### config.mk
export PLATFORM = ihp-sg13g2
export DESIGN_NAME = seg7_reader
export DESIGN_NICKNAME = d
export VERILOG_FILES = /design/src/rtl/seg7_pkg.sv /design/src/rtl/seg7_decode.sv /design/src/rtl/seg7_reader.sv
export SDC_FILE = /design/constraint.sdc
export NUM_CORES = 1
export LEC_CHECK = 0
export BUFFER_PORTS_ARGS = -buffer_cell sg13g2_buf_2
export CORE_ASPECT_RATIO = 1.25
export CORE_MARGIN = 25
export CORE_UTILIZATION = 35
export CTS_CLUSTER_DIAMETER = 40
export DETAILED_ROUTE_END_ITERATION = 16
export GPL_TIMING_DRIVEN = 0
export PLACE_DENSITY = 0.57
export SYNTH_ARGS = -nofsm -noshare
export SYNTH_HDL_FRONTEND = slang
export SYNTH_SLANG_ARGS = --single-unit
### constraint.sdc
create_clock -name clk -period 2.9 [get_ports clk]
set_clock_uncertainty 0.15 [all_clocks]
set_input_delay 0.29 -clock clk [delete_from_list [all_inputs] [get_ports clk]]
set_output_delay 0.29 -clock clk [all_outputs]
set_load 0.02 [all_outputs]
### src/rtl/seg7_pkg.sv
// Shared 7-segment definitions: segment bit positions, digit patterns and a
// pattern-to-digit decode helper.
`default_nettype none

package seg7_pkg;

  localparam int SEG_A = 0;
  localparam int SEG_B = 1;
  localparam int SEG_C = 2;
  localparam int SEG_D = 3;
  localparam int SEG_E = 4;
  localparam int SEG_F = 5;
  localparam int SEG_G = 6;

  localparam logic [6:0] SEG_0     = 7'h3F;
  localparam logic [6:0] SEG_1     = 7'h06;
  localparam logic [6:0] SEG_2     = 7'h5B;
  localparam logic [6:0] SEG_3     = 7'h4F;
  localparam logic [6:0] SEG_4     = 7'h66;
  localparam logic [6:0] SEG_5     = 7'h6D;
  localparam logic [6:0] SEG_6     = 7'h7D;
  localparam logic [6:0] SEG_7     = 7'h07;
  localparam logic [6:0] SEG_8     = 7'h7F;
  localparam logic [6:0] SEG_9     = 7'h6F;
  localparam logic [6:0] SEG_BLANK = 7'h00;

  typedef struct packed {
    logic       valid;
    logic [3:0] digit;
  } digit_t;

  function automatic digit_t decode_seg(input logic [6:0] pattern);
    digit_t res;
    res = '{valid: 1'b1, digit: 4'd0};
    case (pattern)
      SEG_0:   res.digit = 4'd0;
      SEG_1:   res.digit = 4'd1;
      SEG_2:   res.digit = 4'd2;
      SEG_3:   res.digit = 4'd3;
      SEG_4:   res.digit = 4'd4;
      SEG_5:   res.digit = 4'd5;
      SEG_6:   res.digit = 4'd6;
      SEG_7:   res.digit = 4'd7;
      SEG_8:   res.digit = 4'd8;
      SEG_9:   res.digit = 4'd9;
      default: res.valid = 1'b0;
    endcase
    return res;
  endfunction

endpackage

`default_nettype wire

### src/rtl/seg7_decode.sv
// Combinational 7-segment pattern decoder: returns the digit 0-9 and a flag
// that is low for any pattern that is not a digit (blank included).
`default_nettype none

module seg7_decode
  import seg7_pkg::*;
(
  input  logic [6:0] pattern,
  output logic [3:0] digit,
  output logic       valid
);

  digit_t res;

  always_comb begin
    res   = decode_seg(pattern);
    digit = res.digit;
    valid = res.valid;
  end

endmodule

`default_nettype wire

### src/rtl/seg7_reader.sv
// Recovers the digit shown on a 7-segment bus: synchronize, de-glitch,
// decode, and check the count-up-and-wrap sequence of the display counter.
`default_nettype none

module seg7_reader
  import seg7_pkg::*;
#(
  parameter int STABLE_CYCLES = 4,
  parameter int CNT_W         = 16,
  parameter int MAX_DIGIT     = 6
) (
  input  logic       clk,
  input  logic       rst,
  input  logic [6:0] seg_in,
  output logic [3:0] digit_out,
  output logic       digit_valid,
  output logic       pattern_invalid,
  output logic       seq_error,
  output logic [7:0] err_count
);

  localparam logic [CNT_W-1:0] STABLE_LIM = CNT_W'(STABLE_CYCLES);
  localparam logic [3:0]       MAX_D      = 4'(MAX_DIGIT);

  logic [6:0]       s1;
  logic [6:0]       s2;
  logic [6:0]       s2_d;
  logic [CNT_W-1:0] cnt;
  logic [6:0]       last_pattern;
  logic [3:0]       prev;
  logic             have_prev;

  logic [3:0]       dec_digit;
  logic             dec_valid;
  logic [3:0]       expected;
  logic             accept;

  seg7_decode u_decode (
    .pattern (s2),
    .digit   (dec_digit),
    .valid   (dec_valid)
  );

  // A digit above MAX_DIGIT still has a successor: plain +1 with 9 wrapping to 0.
  always_comb begin
    if (prev == MAX_D || prev == 4'd9) begin
      expected = 4'd0;
    end else begin
      expected = prev + 4'd1;
    end
  end

  assign accept = (cnt == STABLE_LIM - CNT_W'(1)) && (s2 == s2_d) &&
                  (s2 != last_pattern);

  always_ff @(posedge clk or posedge rst) begin
    if (rst) begin
      s1              <= '0;
      s2              <= '0;
      s2_d            <= '0;
      cnt             <= '0;
      last_pattern    <= 7'h7F;
      prev            <= '0;
      have_prev       <= 1'b0;
      digit_out       <= '0;
      digit_valid     <= 1'b0;
      pattern_invalid <= 1'b0;
      seq_error       <= 1'b0;
      err_count       <= '0;
    end else begin
      s1   <= seg_in;
      s2   <= s1;
      s2_d <= s2;

      // s1/s2 are next cycle's s2/s2_d, so the count is ready as soon as
      // s2 has been stable for STABLE_CYCLES synchronized cycles.
      if (s1 != s2) begin
        cnt <= '0;
      end else if (cnt != STABLE_LIM) begin
        cnt <= cnt + CNT_W'(1);
      end

      digit_valid     <= 1'b0;
      pattern_invalid <= 1'b0;
      seq_error       <= 1'b0;

      if (accept) begin
        last_pattern <= s2;
        if (dec_valid) begin
          digit_out   <= dec_digit;
          digit_valid <= 1'b1;
          if (have_prev && dec_digit != expected) begin
            seq_error <= 1'b1;
            if (err_count != 8'hFF) begin
              err_count <= err_count + 8'd1;
            end
          end
          prev      <= dec_digit;
          have_prev <= 1'b1;
        end else begin
          pattern_invalid <= 1'b1;
          have_prev       <= 1'b0;
        end
      end
    end
  end

endmodule

`default_nettype wire

# Word level (Yosys, flattened, before mapping)
# Index checks and enable logic that the tools add are counted.
dict set report word_totals {
  elab_cells 53
  regBits 60
  input_bits 9
  output_inout_bits 15
}
dict set report classes {
  n_reduce_logical 8
  muxes 12
  addsub 3
  eq_ne 19
}
# op count
set ops {}
lappend ops {{== test 7 bit (second input constant)} 7}
lappend ops {{case mux 4 bit (9 select lines)} 1}
lappend ops {{two-way mux 16 bit} 2}
lappend ops {{adder 16 x 1 -> 16 bit (second input constant)} 1}
lappend ops {{== test 16 x 2 -> 1 bit (second input constant)} 1}
lappend ops {{!= test 16 x 3 -> 1 bit (second input constant)} 1}
lappend ops {{== test 7 x 3 -> 1 bit (second input constant)} 2}
lappend ops {{!= test 7 bit} 2}
lappend ops {{OR reduction 10 bit} 1}
lappend ops {{adder 8 x 1 -> 8 bit (second input constant)} 1}
lappend ops {{two-way mux 1 bit} 8}
lappend ops {{!= test 8 bit (second input constant)} 1}
lappend ops {{== test 7 x 6 -> 1 bit (second input constant)} 1}
lappend ops {{== test 7 bit} 1}
lappend ops {{adder 4 x 1 -> 4 bit (second input constant)} 1}
lappend ops {{== test 4 x 3 -> 1 bit (second input constant)} 1}
lappend ops {{== test 4 bit (second input constant)} 1}
lappend ops {{two-way mux 4 bit} 1}
lappend ops {{!= test 4 bit} 1}
lappend ops {{AND reduction 4 bit} 1}
lappend ops {{logical AND 1 bit} 3}
lappend ops {{AND reduction 2 bit} 1}
lappend ops {{nonzero test 2 bit} 1}
lappend ops {{logical OR 1 bit} 1}

# Logic depth before layout (Yosys ltp)
# Gate-level depths: netlist of run 1.
dict set report logic_depth {
  ltp_word 8
  mapped_depth 9
  depth_no_buf 7
}

# By module
# A second synthesis of run 1 with hierarchy kept.
dict set report hier_totals {
  cells_unflattened 255
  area_unflattened_um2 5007.6
}
# module n_inst area_per_inst_um2 cells_per_inst seq_area_each_um2
set by_module_without_submodules {}
lappend by_module_without_submodules {seg7_reader 1 4704.6 223 2939.3}
lappend by_module_without_submodules {seg7_decode 1 303.0 32 0.0}

# Worst setup path after synthesis of run 1
# OpenSTA, ideal clock, no wires.
dict set report synth_path {
  kind {reg-to-reg}
  from {register cnt[13]}
  to {register err_count[1]}
  synth_period_minus_slack_ns 1.628
  setup_ns 0.125
  setup_slack_ns 1.272
  stages_incl_launch_ff 9
  t_required_ns 2.625
  arrival_ns 1.353
  n_path_buf 1
  path_cell_list {dfrbpq_1 -> or4_1 -> nor4_2 -> nand4_1 -> or3_1 -> buf_4 -> nand2b_2 -> nor4_1 -> xor2_1}
}
dict set report synth_via {
  elab_chain_cells 4
}
# element line
set synth_rtl {}
lappend synth_rtl {{start, declared} seg7_reader.sv:28} ;# logic [CNT_W-1:0] cnt;
lappend synth_rtl {{start signal, assigned} seg7_reader.sv:80} ;# cnt <= cnt + CNT_W'(1);
lappend synth_rtl {{== test 16 x 2 -> 1 bit} seg7_reader.sv:53} ;# assign accept = (cnt == STABLE_LIM - CNT_W'(1)) && (s2 == s2_d) &&
lappend synth_rtl {{logical AND 1 bit (2 in a row)} seg7_reader.sv:53}
lappend synth_rtl {{AND reduction 4 bit (no line)} n/a}
lappend synth_rtl {{end signal, assigned} seg7_reader.sv:95} ;# err_count <= err_count + 8'd1;
lappend synth_rtl {{end, declared} seg7_reader.sv:19} ;# output logic [7:0] err_count
# No other way between the ends.
# A chain may end at the register's enable or synchronous reset.

# Worst setup path in the final report of run 1
dict set report layout_path {
  from {register s2[5]}
  to {register err_count[4]}
}
dict set report layout_via {
  elab_chain_cells 5
  word_cells_on_any_way 20
  cone_classes {13 x eq/ne; 2 x mux; 5 x reduce/logical}
}
# element line
set layout_rtl {}
lappend layout_rtl {{start, declared} seg7_reader.sv:26} ;# logic [6:0] s2;
lappend layout_rtl {{start signal, assigned} seg7_reader.sv:59} ;# s2 <= '0;
lappend layout_rtl {{start signal, assigned} seg7_reader.sv:72} ;# s2 <= s1;
lappend layout_rtl {{== test 7 bit or == test 7 x 3 -> 1 bit (tied branches)} seg7_pkg.sv:35} ;# case (pattern)
lappend layout_rtl {{case mux 4 bit (9 select lines)} seg7_pkg.sv:35}
lappend layout_rtl {{!= test 4 bit} seg7_reader.sv:92} ;# if (have_prev && dec_digit != expected) begin
lappend layout_rtl {{logical AND 1 bit} seg7_reader.sv:92}
lappend layout_rtl {{AND reduction 4 bit (no line) (*)} n/a}
# Mark *: on every way between the ends. The rest lies on a longest branch, timed or not.

==> impl_results.md, run 1 <==
- Status: finished, violations left
- Failing checks: fanout limit
- Slowest-stage cell, CP: nor4_1
- CP arrival: 2180 ps
- Worst EP required: about 3000 ps
- Metal3 wire length: ~3.5 mm
- Post-Layout Cell Count: about 350
- Final WS setup: between 700 and 800 ps
- Area grow syn2layout: 16.9%
- Worst R2R Start: s2[5]
- FMAX: 469 MHz
- Register area share after synthesis: approximately 56%
- DRT Metal2 WL: 4.82 mm
- Slew Viols, Final: 0
- Core Area: about 14000 um^2
- Top cells by area, synth: dfrbpq_1, xor2_1, xnor2_1, nor2_1, nand2_1
- HP Start: s2[4]
- Largest net degree at the start of global routing: 17
- Total grt overflow: 0
- Clock Latency Late Sink: 330 ps
- Max FO, Critical Path: 8
- RSZ-0062 raised after global routing: false
- Clock buffer depth: 2
- Most frequent cells in the layout: dfrbpq_1, xor2_1, buf_2, buf_1, nor2_1
- Max-cap violations: 0
- Post-route cell area: around 6100 um^2
- CTS Buf Count: 17
- Distinct cells, synth: 30
- Cell Area, Placed: between 5000 and 6000 um^2
- Static Leak: ~540 nW
- DR DRC count: 0
- Cell Pwr Density: roughly 300 nW/um^2
- Top-level I/O count: 24
- Clock Sink Count: 60
- Top FF cell, synth: dfrbpq_1
- Critical path type: register to register
- Dominant cell type by area after synthesis: dfrbpq_1
- Final Hold Viols: 0
- Share of layout cells above drive strength 1: 15.1%
- Die Height: 187 um
- Nets: 352
- DR pass1 iterations: 4
- Die area: between 20000 and 30000 um^2
- CP cell instances: buf_4 -> buf_1 -> xor2_1 -> nor4_1 -> nand3_1 -> or3_1 -> buf_4 -> buf_1 -> nand2b_2 -> nor4_1 -> xor2_1
- Mapped Cells: about 270
- Ant. Diodes: 0
- Crit. Startpoint: s2[5]
- Number of synthesis warnings: 1
- Clock root buffer master: buf_4
- Row cnt: 35
- Post-cts sizing count: 0
- Overall die width: approximately 160 um
- Starting DRT DRC Count: 71
- WL per Instance: approximately 25 um
- Syn avg cell area: ~19 um^2
- Slew HR: about nine tenths
- First-pass GRT wire length: approximately 14 mm
- Initial antenna violation count: 0
- Max incr delay on CP: ~220 ps
- DR vias/cell: about 6.1
- Routed vias: roughly 2100
- Share of the clock period used by the worst path: between 70 and 80%
- Yosys top cell area share: between 50% and 60%
- Largest delay contributor family on the critical path: simple AND/OR/NAND/NOR gates
- #FFs+latches synth: 60
- CP Capture Type: register
- Syn_nets: ~280
- Syn Std Cell Area: 5220 um^2
- Final Util: a little over two fifths
- CTS tree: built
- Vias in the first global route: 2151
- Remaining antenna violation count: 0
- Wirelength, routed: approximately 8.5 mm
- Max-fanout violation count: 1
- GRT Overall Usage: roughly 4.2%
- Final setup violation count: 0
- Post-DP HPWL: 6.27 mm
- Hold Path Class: register to register
- Setup slack at placement: 791 ps
- PortBufs: 23
- Min Tclk post-route: 2130 ps
- GP Congestion: around 0.45
- Tightest Pin Transition: between 200 and 250 ps
- Wire length on Metal4: between 100 and 150 um
- Initial core utilization: approximately 36%
- Worst vdd ir: about 4.6 mV
- Taps Inserted: 0
- H-tree depth: 4
- Setup TNS after final layout: 0 ps
- Inst Count DP: between 300 and 400
- Reg clk slew, reported paths: 30 ps
- Crit path buffers/inverters: 4
- Worst Setup Start Kind: register
- Commonest non-fill, non-tap cell in the layout: dfrbpq_1
metal layers:
layer / up-vias / track usage [%] / share of wire (%)
Metal5: - / 0 / 0
Metal4: 0 / 0 / 1.5
Metal3: 33 / 6.37 / 41
Metal2: 923 / 10.8 / 57
Metal1: 1132 / - / -
path summary, 6_finish.rpt:
path / to / slack (ps) / cells past startpoint
setup / recovery: err_count[4] / 770 / 11
hold / removal: s2_d[4] / 60 / 0
setup reg to reg: err_count[4] / 770 / 11
hold reg to reg: s2_d[4] / 60 / 0
max in group asynchronous: cnt[15] / 1880 / 5
min in group asynchronous: cnt[6] / 150 / 3
sequential cells by signal, summed over array words and instances, names as in the netlist, 4 cells and up:
register / cells
cnt: 16
err_count: 8
last_pattern: 7
prev: 4
s1: 7
s2: 7
s2_d: 7
cells by family (layout without fill, tap and decap cells):
family	Yosys count	after routing	synth area share, %
compound gates	29	29	5.63
xor+xnor	42	42	11.7
buf+inv	24	95	4.07
flops	60	60	56.3
mux	3	3	1.04
simple gates	116	116	21.2
layout make-up:
cell class                      instances  area (um^2)
Buffer                                 12          147
Clock buffer                           17          392
Fill cell                             890         8250
Inverter                               12         65.3
Multi-Input combinational cell        190         2070
Clock inverter                          4         21.8
Sequential cell                        60         2940
Timing Repair Buffer                   50          468
per-stage QoR:
step           total power, mW  hold slack (ps)
2_1_floorplan             1.18             45.5
3_5_place_dp              1.20             48.5
4_1_cts                   1.86             51.8
5_1_grt                   1.90             62.4
3_3_place_gp              1.19             47.1
6_report                  1.84             56.5
Yosys cell counts, types with 6 or more instances:
library cell / number
nor2_1: 22
o21ai_1: 15
dfrbpq_1: 60
nand2b_1: 6
nand2_1: 20
xor2_1: 29
buf_4: 8
nand3_1: 11
xnor2_1: 13
inv_1: 12
nand4_1: 7
nor3_1: 9
nor4_1: 13
power breakdown:
group / switching [mW] / internal (mW)
combinational: 0.0346 / 0.0286
sequential: 0.00403 / 1.12
clock: 0.231 / 0.419
total: 0.270 / 1.57
what timing repair did:
action / CTS / global route
endpoints found under the hold margin: 7 / 0
hold buffers: 7 / 0
setup buffers: 0 / 0
Note: power is estimated with default switching activity, not from simulation.
==> inputs of run 2 (changes only) <==
- ABC_AREA: default -> 1
- PLACE_DENSITY: 0.57 -> 0.59
- clock period: 2.9 -> 1.9 ns (I/O delays scaled with it)
==> impl_results.md, run 2 <==
- DR pass1 iterations: 4 (unchanged)
- Cell Pwr Density: 514 nW/um^2 (+70%)
- Switching share of power: 15.1% (+0.42 points)
- Top-level I/O count: 24 (unchanged)
- Clock Latency Late Sink: 290 ps (-40 ps)
- Yosys top cell area share: 52.5% (-3.8 points)
- DR DRC count: 0 (unchanged)
- Reg clk slew, reported paths: 30 ps (about the same)
- Critical path type: register to register
- Worst vdd ir: 5.99 mV (+31%)
- Filler cell count: 945 (+6.2%)
- CP Capture Type: register
- FMAX: 572 MHz (+22%)
- Tightest Pin Transition: 257 ps (+7.79 ps)
- Most instantiated cells after synthesis: nand2_1, dfrbpq_1, nor2_1, inv_1
- Post-DP HPWL: 6.90 mm (+10%)
- PortBufs: 23 (unchanged)
- Worst Setup Start Kind: register
- Top FF cell, synth: dfrbpq_1
- Overall die width: 163 um (+2.4%)
- Hold Path Class: register to register
- Syn Std Cell Area: 5590 um^2 (+7.2%)
- Share of layout cells above drive strength 1: 17.3% (+2.2 points)
- Share of the clock period used by the worst path: 92.0% (+19 points)
- Failing checks: fanout limit
- H-tree depth: 4 (unchanged)
- Initial core utilization: 35.6% (-0.75 points)
- Final Util: 44.4% (+1.8 points)
- Seq pwr share: 48.2% (-13 points)
- Remaining antenna violation count: 0 (unchanged)
- GRT Overall Usage: 4.47% (+0.32 points)
- Combinational share of power: 3.4% (about the same)
- Area grow syn2layout: 24.6%
- Wirelength, routed: 9.31 mm (+9.9%)
- Post-route cell area: 6970 um^2 (+14%)
- WHS Path Cells: 0 (unchanged)
- Clock buffer depth: 2 (unchanged)
- Post-Layout Cell Count: 434 (+26%)
- Syn avg cell area: 15.6 um^2 (-18%)
- Final Hold Viols: 0 (unchanged)
- Final setup violation count: 0 (unchanged)
- Routed vias: 2510 (+20%)
- Min Tclk post-route: 1750 ps (-382 ps)
- Pint: 3.04 mW (+93%)
- Max-fanout violation count: 1 (unchanged)
- DRT Metal2 WL: 5.26 mm (+9.0%)
- Slew HR: 89.7% (-0.31 points)
- Commonest non-fill, non-tap cell in the layout: nand2_1
- Die area: 31200 um^2 (+5.1%)
- Ant. Diodes: 0 (unchanged)
- Clock Sink Count: 60 (unchanged)
- Largest register FFs: 16 (unchanged)
- #FFs+latches synth: 60 (unchanged)
- Wire length on Metal4: 224 um (+71%)
- First-pass GRT wire length: 15.5 mm (+12%)
- Largest regs: cnt: 16 flops, err_count: 8 flops
- Dominant cell type by area after synthesis: dfrbpq_1
- Row cnt: 37 (+5.7%)
- DR vias/cell: 5.78 (-4.4%)
- CTS Buf Count: 17 (unchanged)
- Hold_ws: 53.8 ps (-2.71 ps)
- Metal3 wire length: 3.83 mm (+9.0%)
- Worst reg-to-reg path cell count: 15 (+4)
- Most frequent cells in the layout: nand2_1, dfrbpq_1, inv_1, nor2_1, buf_2
- WL per Instance: 21.5 um (-13%)
- Register area share after synthesis: 52.5% (-3.8 points)
- Total chip power: 3.58 mW (+94%)
- Initial antenna violation count: 0 (unchanged)
- Max FO, Critical Path: 8 (unchanged)
- Status: finished, violations left
- CP arrival: 1780 ps (-400 ps)
- Inst Count DP: 401 (+26%)
- Total grt overflow: 0 (unchanged)
- Nets: 441 (+25%)
- Switching Power: 0.539 mW (+100%)
- Vias in the first global route: 2508 (+17%)
- RSZ-0062 raised after global routing: false
- Clock root buffer master: buf_8
- Static Leak: 591 nW (+8.5%)
- Slew Viols, Final: 0 (unchanged)
- Number of synthesis warnings: 1 (unchanged)
- CTS tree: built
- Most common cell in the netlist: nand2_1
- Largest net degree at the start of global routing: 17 (unchanged)
- Syn_nets: 367 (+30%)
- Top cells by area, synth: dfrbpq_1, nand2_1, nor2_1, xor2_1, inv_1
- Cell Area, Placed: 5950 um^2 (+6.7%)
- GP Congestion: 0.461 (+1.4%)
- Starting DRT DRC Count: 172 (+140%)
- Taps Inserted: 0 (unchanged)
- Die Height: 191 um (+2.6%)
- Core Area: 15700 um^2 (+9.5%)
- Mapped Cells: 358 (+31%)
- Top reg by flops: cnt
- Max-cap violations: 0 (unchanged)
- Clk pwr share: 48.4% (+13 points)
- Worst EP required: 1930 ps (-1020 ps)
- Distinct cells, synth: 26 (-13%)
## run 2: cell types whose count changed after synthesis, moves of 9 or more
cell     before  now
inv_1        12   37
nor3_1        9   20
nand3_1      11   20
nand2_1      20   73
nor2_1       22   40
nor4_1       13    4
xor2_1       29   20
## run 2: layout make-up
class | count | area (um^2) | share of cell area [%]
Sequential cell | 60 | 2940 | 42.2
Timing Repair Buffer | 55 | 570 | 8.18
Inverter | 39 | 216 | 3.10
Buffer | 12 | 183 | 2.63
Clock inverter | 4 | 21.8 | 0.312
Multi-Input combinational cell | 247 | 2290 | 32.8
Clock buffer | 17 | 749 | 10.8
## run 2: repair_timing
action,CTS,global route
pin swaps,1,2
endpoints found under the setup margin,7,8
hold buffers,7,0
hold endpoints to repair,7,0
setup buffers,2,3
gates resized for setup,6,20
## run 2: cells by family after synthesis
| logic type | after synthesis | synth area share, % |
|---|---|---|
| XOR/XNOR | 28 | 7.27 |
| buffers and inverters | 51 | 7.10 |
| AO/OA/AOI/OAI | 21 | 3.41 |
| AND/OR/NAND/NOR | 198 | 29.7 |
| flip-flops | 60 | 52.5 |
## run 2: path summary, 6_finish.rpt
check	start	to	slack (ps)
min reg2reg	s2[2]	s2_d[2]	50
min	s2[2]	s2_d[2]	50
max	s2[1]	err_count[0]	150
max in group asynchronous	rst	err_count[2]	900
max reg2reg	s2[1]	err_count[0]	150
min in group asynchronous	rst	cnt[14]	180
## run 2: critical path: stages, from the launching register on
cell      delay, ps
dfrbpq_1        190
buf_8            80
buf_4           120
xnor2_1         140
nand2_2          70
nor2b_2          70
nand2_2          50
nor2_2           50
nand3_1          70
buf_4           110
nor3_2          100
buf_4           150
nand3_1          90
buf_1           120
nand2_1          40
nand2_1          40
## run 2: routing by layer
| metal | track usage, % | up-vias | part of all wire (%) |
|---|---|---|---|
| Metal3 | 6.51 | 47 | 41 |
| Metal5 | 0 | - | 0 |
| Metal4 | 0 | 0 | 2.4 |
| Metal2 | 12.0 | 1113 | 56 |
| Metal1 | - | 1350 | - |
## run 2: metrics by stage
| stage | worst slack [ps] | setup TNS (ps) |
|---|---|---|
| final | 152 | 0 |
| after global routing | 6.85 | 0 |
| after CTS | 30.2 | 0 |
| after detailed placement | -164 | -1050 |
| after global placement | -174 | -9470 |
| after floorplan | 300 | 0 |
## run 2: power groups by stage
stage / clock (mW) / combinational [mW] / sequential [mW]
after floorplan: 0 / 0.0752 / 1.74
after global placement: 0 / 0.0956 / 1.74
after detailed placement: 0 / 0.106 / 1.74
after CTS: 1.76 / 0.117 / 1.72
after global routing: 1.82 / 0.136 / 1.73
final: 1.73 / 0.122 / 1.73
==> inputs of run 3 (changes only) <==
- ABC_AREA: 1 -> default
==> impl_results.md, run 3 (synthesis results as in run 1) <==
- Status: finished, violations left
- Failing checks: fanout limit
- Area grow syn2layout: 24.9%
- Clock buffer depth: 2 (unchanged)
- Commonest non-fill, non-tap cell in the layout: dfrbpq_1
- Worst vdd ir: 3.75 mV (-37%)
- Clock Sink Count: 60 (unchanged)
- Tightest Pin Transition: 257 ps (-0.314 ps)
- Overall die width: 159 um (-2.4%)
- Vias in the first global route: 2203 (-12%)
- Initial core utilization: 36.4% (+0.75 points)
- RSZ-0062 raised after global routing: true
- Post-DP HPWL: 6.17 mm (-11%)
- Ant. Diodes: 0 (unchanged)
- Slew Viols, Final: 0 (unchanged)
- Reg clk slew, reported paths: 30 ps (about the same)
- Total grt overflow: 0 (unchanged)
- Wire length on Metal4: 172 um (-23%)
- Cell Area, Placed: 5570 um^2 (-6.3%)
- Top-level I/O count: 24 (unchanged)
- Die Height: 187 um (-2.5%)
- Routed vias: 2139 (-15%)
- CTS tree: built
- First-pass GRT wire length: 14.2 mm (-8.0%)
- Max FO, Critical Path: 8 (unchanged)
- Taps Inserted: 0 (unchanged)
- PortBufs: 23 (unchanged)
- Filler cell count: 844 (-11%)
- Largest net degree at the start of global routing: 17 (unchanged)
- Max-fanout violation count: 1 (unchanged)
- Clock Latency Late Sink: 330 ps (+40 ps)
- Setup slack at placement: -242 ps (-78.1 ps)
- Final WS setup: 22.7 ps (-129 ps)
- FMAX: 533 MHz (-6.9%)
- CTS Buf Count: 17 (unchanged)
- Starting DRT DRC Count: 106 (-38%)
- GRT Overall Usage: 4.30% (-0.18 points)
- Largest register FFs: 16 (unchanged)
- Max-cap violations: 0 (unchanged)
- Clock root buffer master: buf_4
- DR DRC count: 0 (unchanged)
- CP Capture Type: register
- H-tree depth: 4 (unchanged)
- Initial antenna violation count: 0 (unchanged)
- R2R Setup Slk: 20 ps (-130 ps)
- Slew HR: 89.7% (about the same)
- Final Util: 45.4% (+1.1 points)
- Metal3 wire length: 3.38 mm (-12%)
- Most frequent cells in the layout: dfrbpq_1, xor2_1, buf_1, buf_2, buf_8
- Hold EP: s2_d[2]
- Remaining antenna violation count: 0 (unchanged)
- Worst reg-to-reg path cell count: 11 (-4)
- Post-route cell area: 6520 um^2 (-6.4%)
- Min Tclk post-route: 1880 ps (+129 ps)
- WL per Instance: 25.0 um (+16%)
- Core Area: 14400 um^2 (-8.6%)
- Nets: 368 (-17%)
- Final Hold Viols: 0 (unchanged)
- Hold_ws: 57.0 ps (+3.13 ps)
- Worst R2R Start: s2[3]
- Hold Path Class: register to register
- Final setup violation count: 0 (unchanged)
- Worst EP required: 1950 ps (+20 ps)
- Top reg by flops: cnt
- Static Leak: 530 nW (-10%)
- Largest regs: cnt: 16 flops, err_count: 8 flops
- DR vias/cell: 5.93 (+2.5%)
- DR pass1 iterations: 4 (unchanged)
- Wirelength, routed: 9.02 mm (-3.1%)
- Row cnt: 35 (-5.4%)
- Critical path type: register to register
- GP Congestion: 0.452 (-2.0%)
- DRT Metal2 WL: 5.47 mm (+4.0%)
- Share of layout cells above drive strength 1: 23.0% (+5.7 points)
- CP arrival: 1930 ps (+150 ps)
- Worst R2R End: err_count[2]
- HP Start: s2[2]
- Share of the clock period used by the worst path: 98.8% (+6.8 points)
- WHS Path Cells: 0 (unchanged)
- Worst Setup Start Kind: register
- Cell Pwr Density: 435 nW/um^2 (-15%)
- Die area: 29700 um^2 (-4.8%)
## run 3: cell count changes in the layout (fill, tap and decap cells not counted), moves of 9 or more
cell     delta
nor4_2     +12
nor2_1     -17
buf_16     -16
inv_1      -25
nand2_1    -48
xor2_1      +9
buf_1       +9
nor3_1     -16
buf_8      +18
nand3_1     -9
## run 3: timing repair
item                                    4_1_cts  5_1_grt
pin swaps                                    10       14
endpoints found under the setup margin       17       15
setup buffers                                 5       12
hold buffers                                  7        0
gates resized for setup                      25       19
hold endpoints to repair                      7        0
## run 3: worst max-delay path by stage
stage                     startpoint            to  cells after the start
after global placement           rst         s1[4]                      2
after CTS                      s2[6]  err_count[6]                     10
after floorplan              cnt[13]  err_count[1]                      8
after detailed placement       s2[5]  err_count[1]                     11
after global routing           s2[3]  err_count[2]                     11
final                          s2[3]  err_count[2]                     11
## run 3: worst max-delay path: stages, from the launching register on
cell and delay [ps]:
dfrbpq_1 180, buf_4 90, buf_8 90, xor2_1 120, nor4_2 160, nand3_1 120
or3_1 200, buf_8 100, nand2b_2 130, buf_1 90, nor4_2 180, xor2_1 140
## run 3: per-layer routing
| metal | share of wire, % | vias to the layer above | GRT usage, % |
|---|---|---|---|
| Metal1 | - | 1167 | - |
| Metal2 | 61 | 936 | 11.9 |
| Metal3 | 37 | 36 | 6.02 |
| Metal4 | 1.9 | 0 | 0 |
| Metal5 | 0 | - | 0 |
## run 3: area by class of cell
type                            instances  area, um^2  share of cell area [%]
Sequential cell                        60        2940                    45.2
Multi-Input combinational cell        190        2220                    34.1
Timing Repair Buffer                   67         737                    11.3
Clock buffer                           17         392                    6.01
Buffer                                 11         138                    2.12
Inverter                               12        65.3                    1.00
Clock inverter                          4        21.8                   0.334
## run 3: stage by stage
| stage | instances | setup TNS [ps] | power, mW |
|---|---|---|---|
| global placement | 297 | -9570 | 1.82 |
| detailed placement | 317 | -2790 | 1.82 |
| CTS | 350 | 0 | 2.85 |
| floorplan | 274 | 0 | 1.80 |
| global route | 361 | -291 | 2.93 |
| finish | 361 | 0 | 2.83 |
## run 3: power by group
group / internal [mW] / total, mW / switching [mW]
Sequential: 1.71 / 1.72 / 0.00603
Clock: 0.639 / 0.998 / 0.358
Combinational: 0.0553 / 0.114 / 0.0588
Total: 2.41 / 2.83 / 0.423
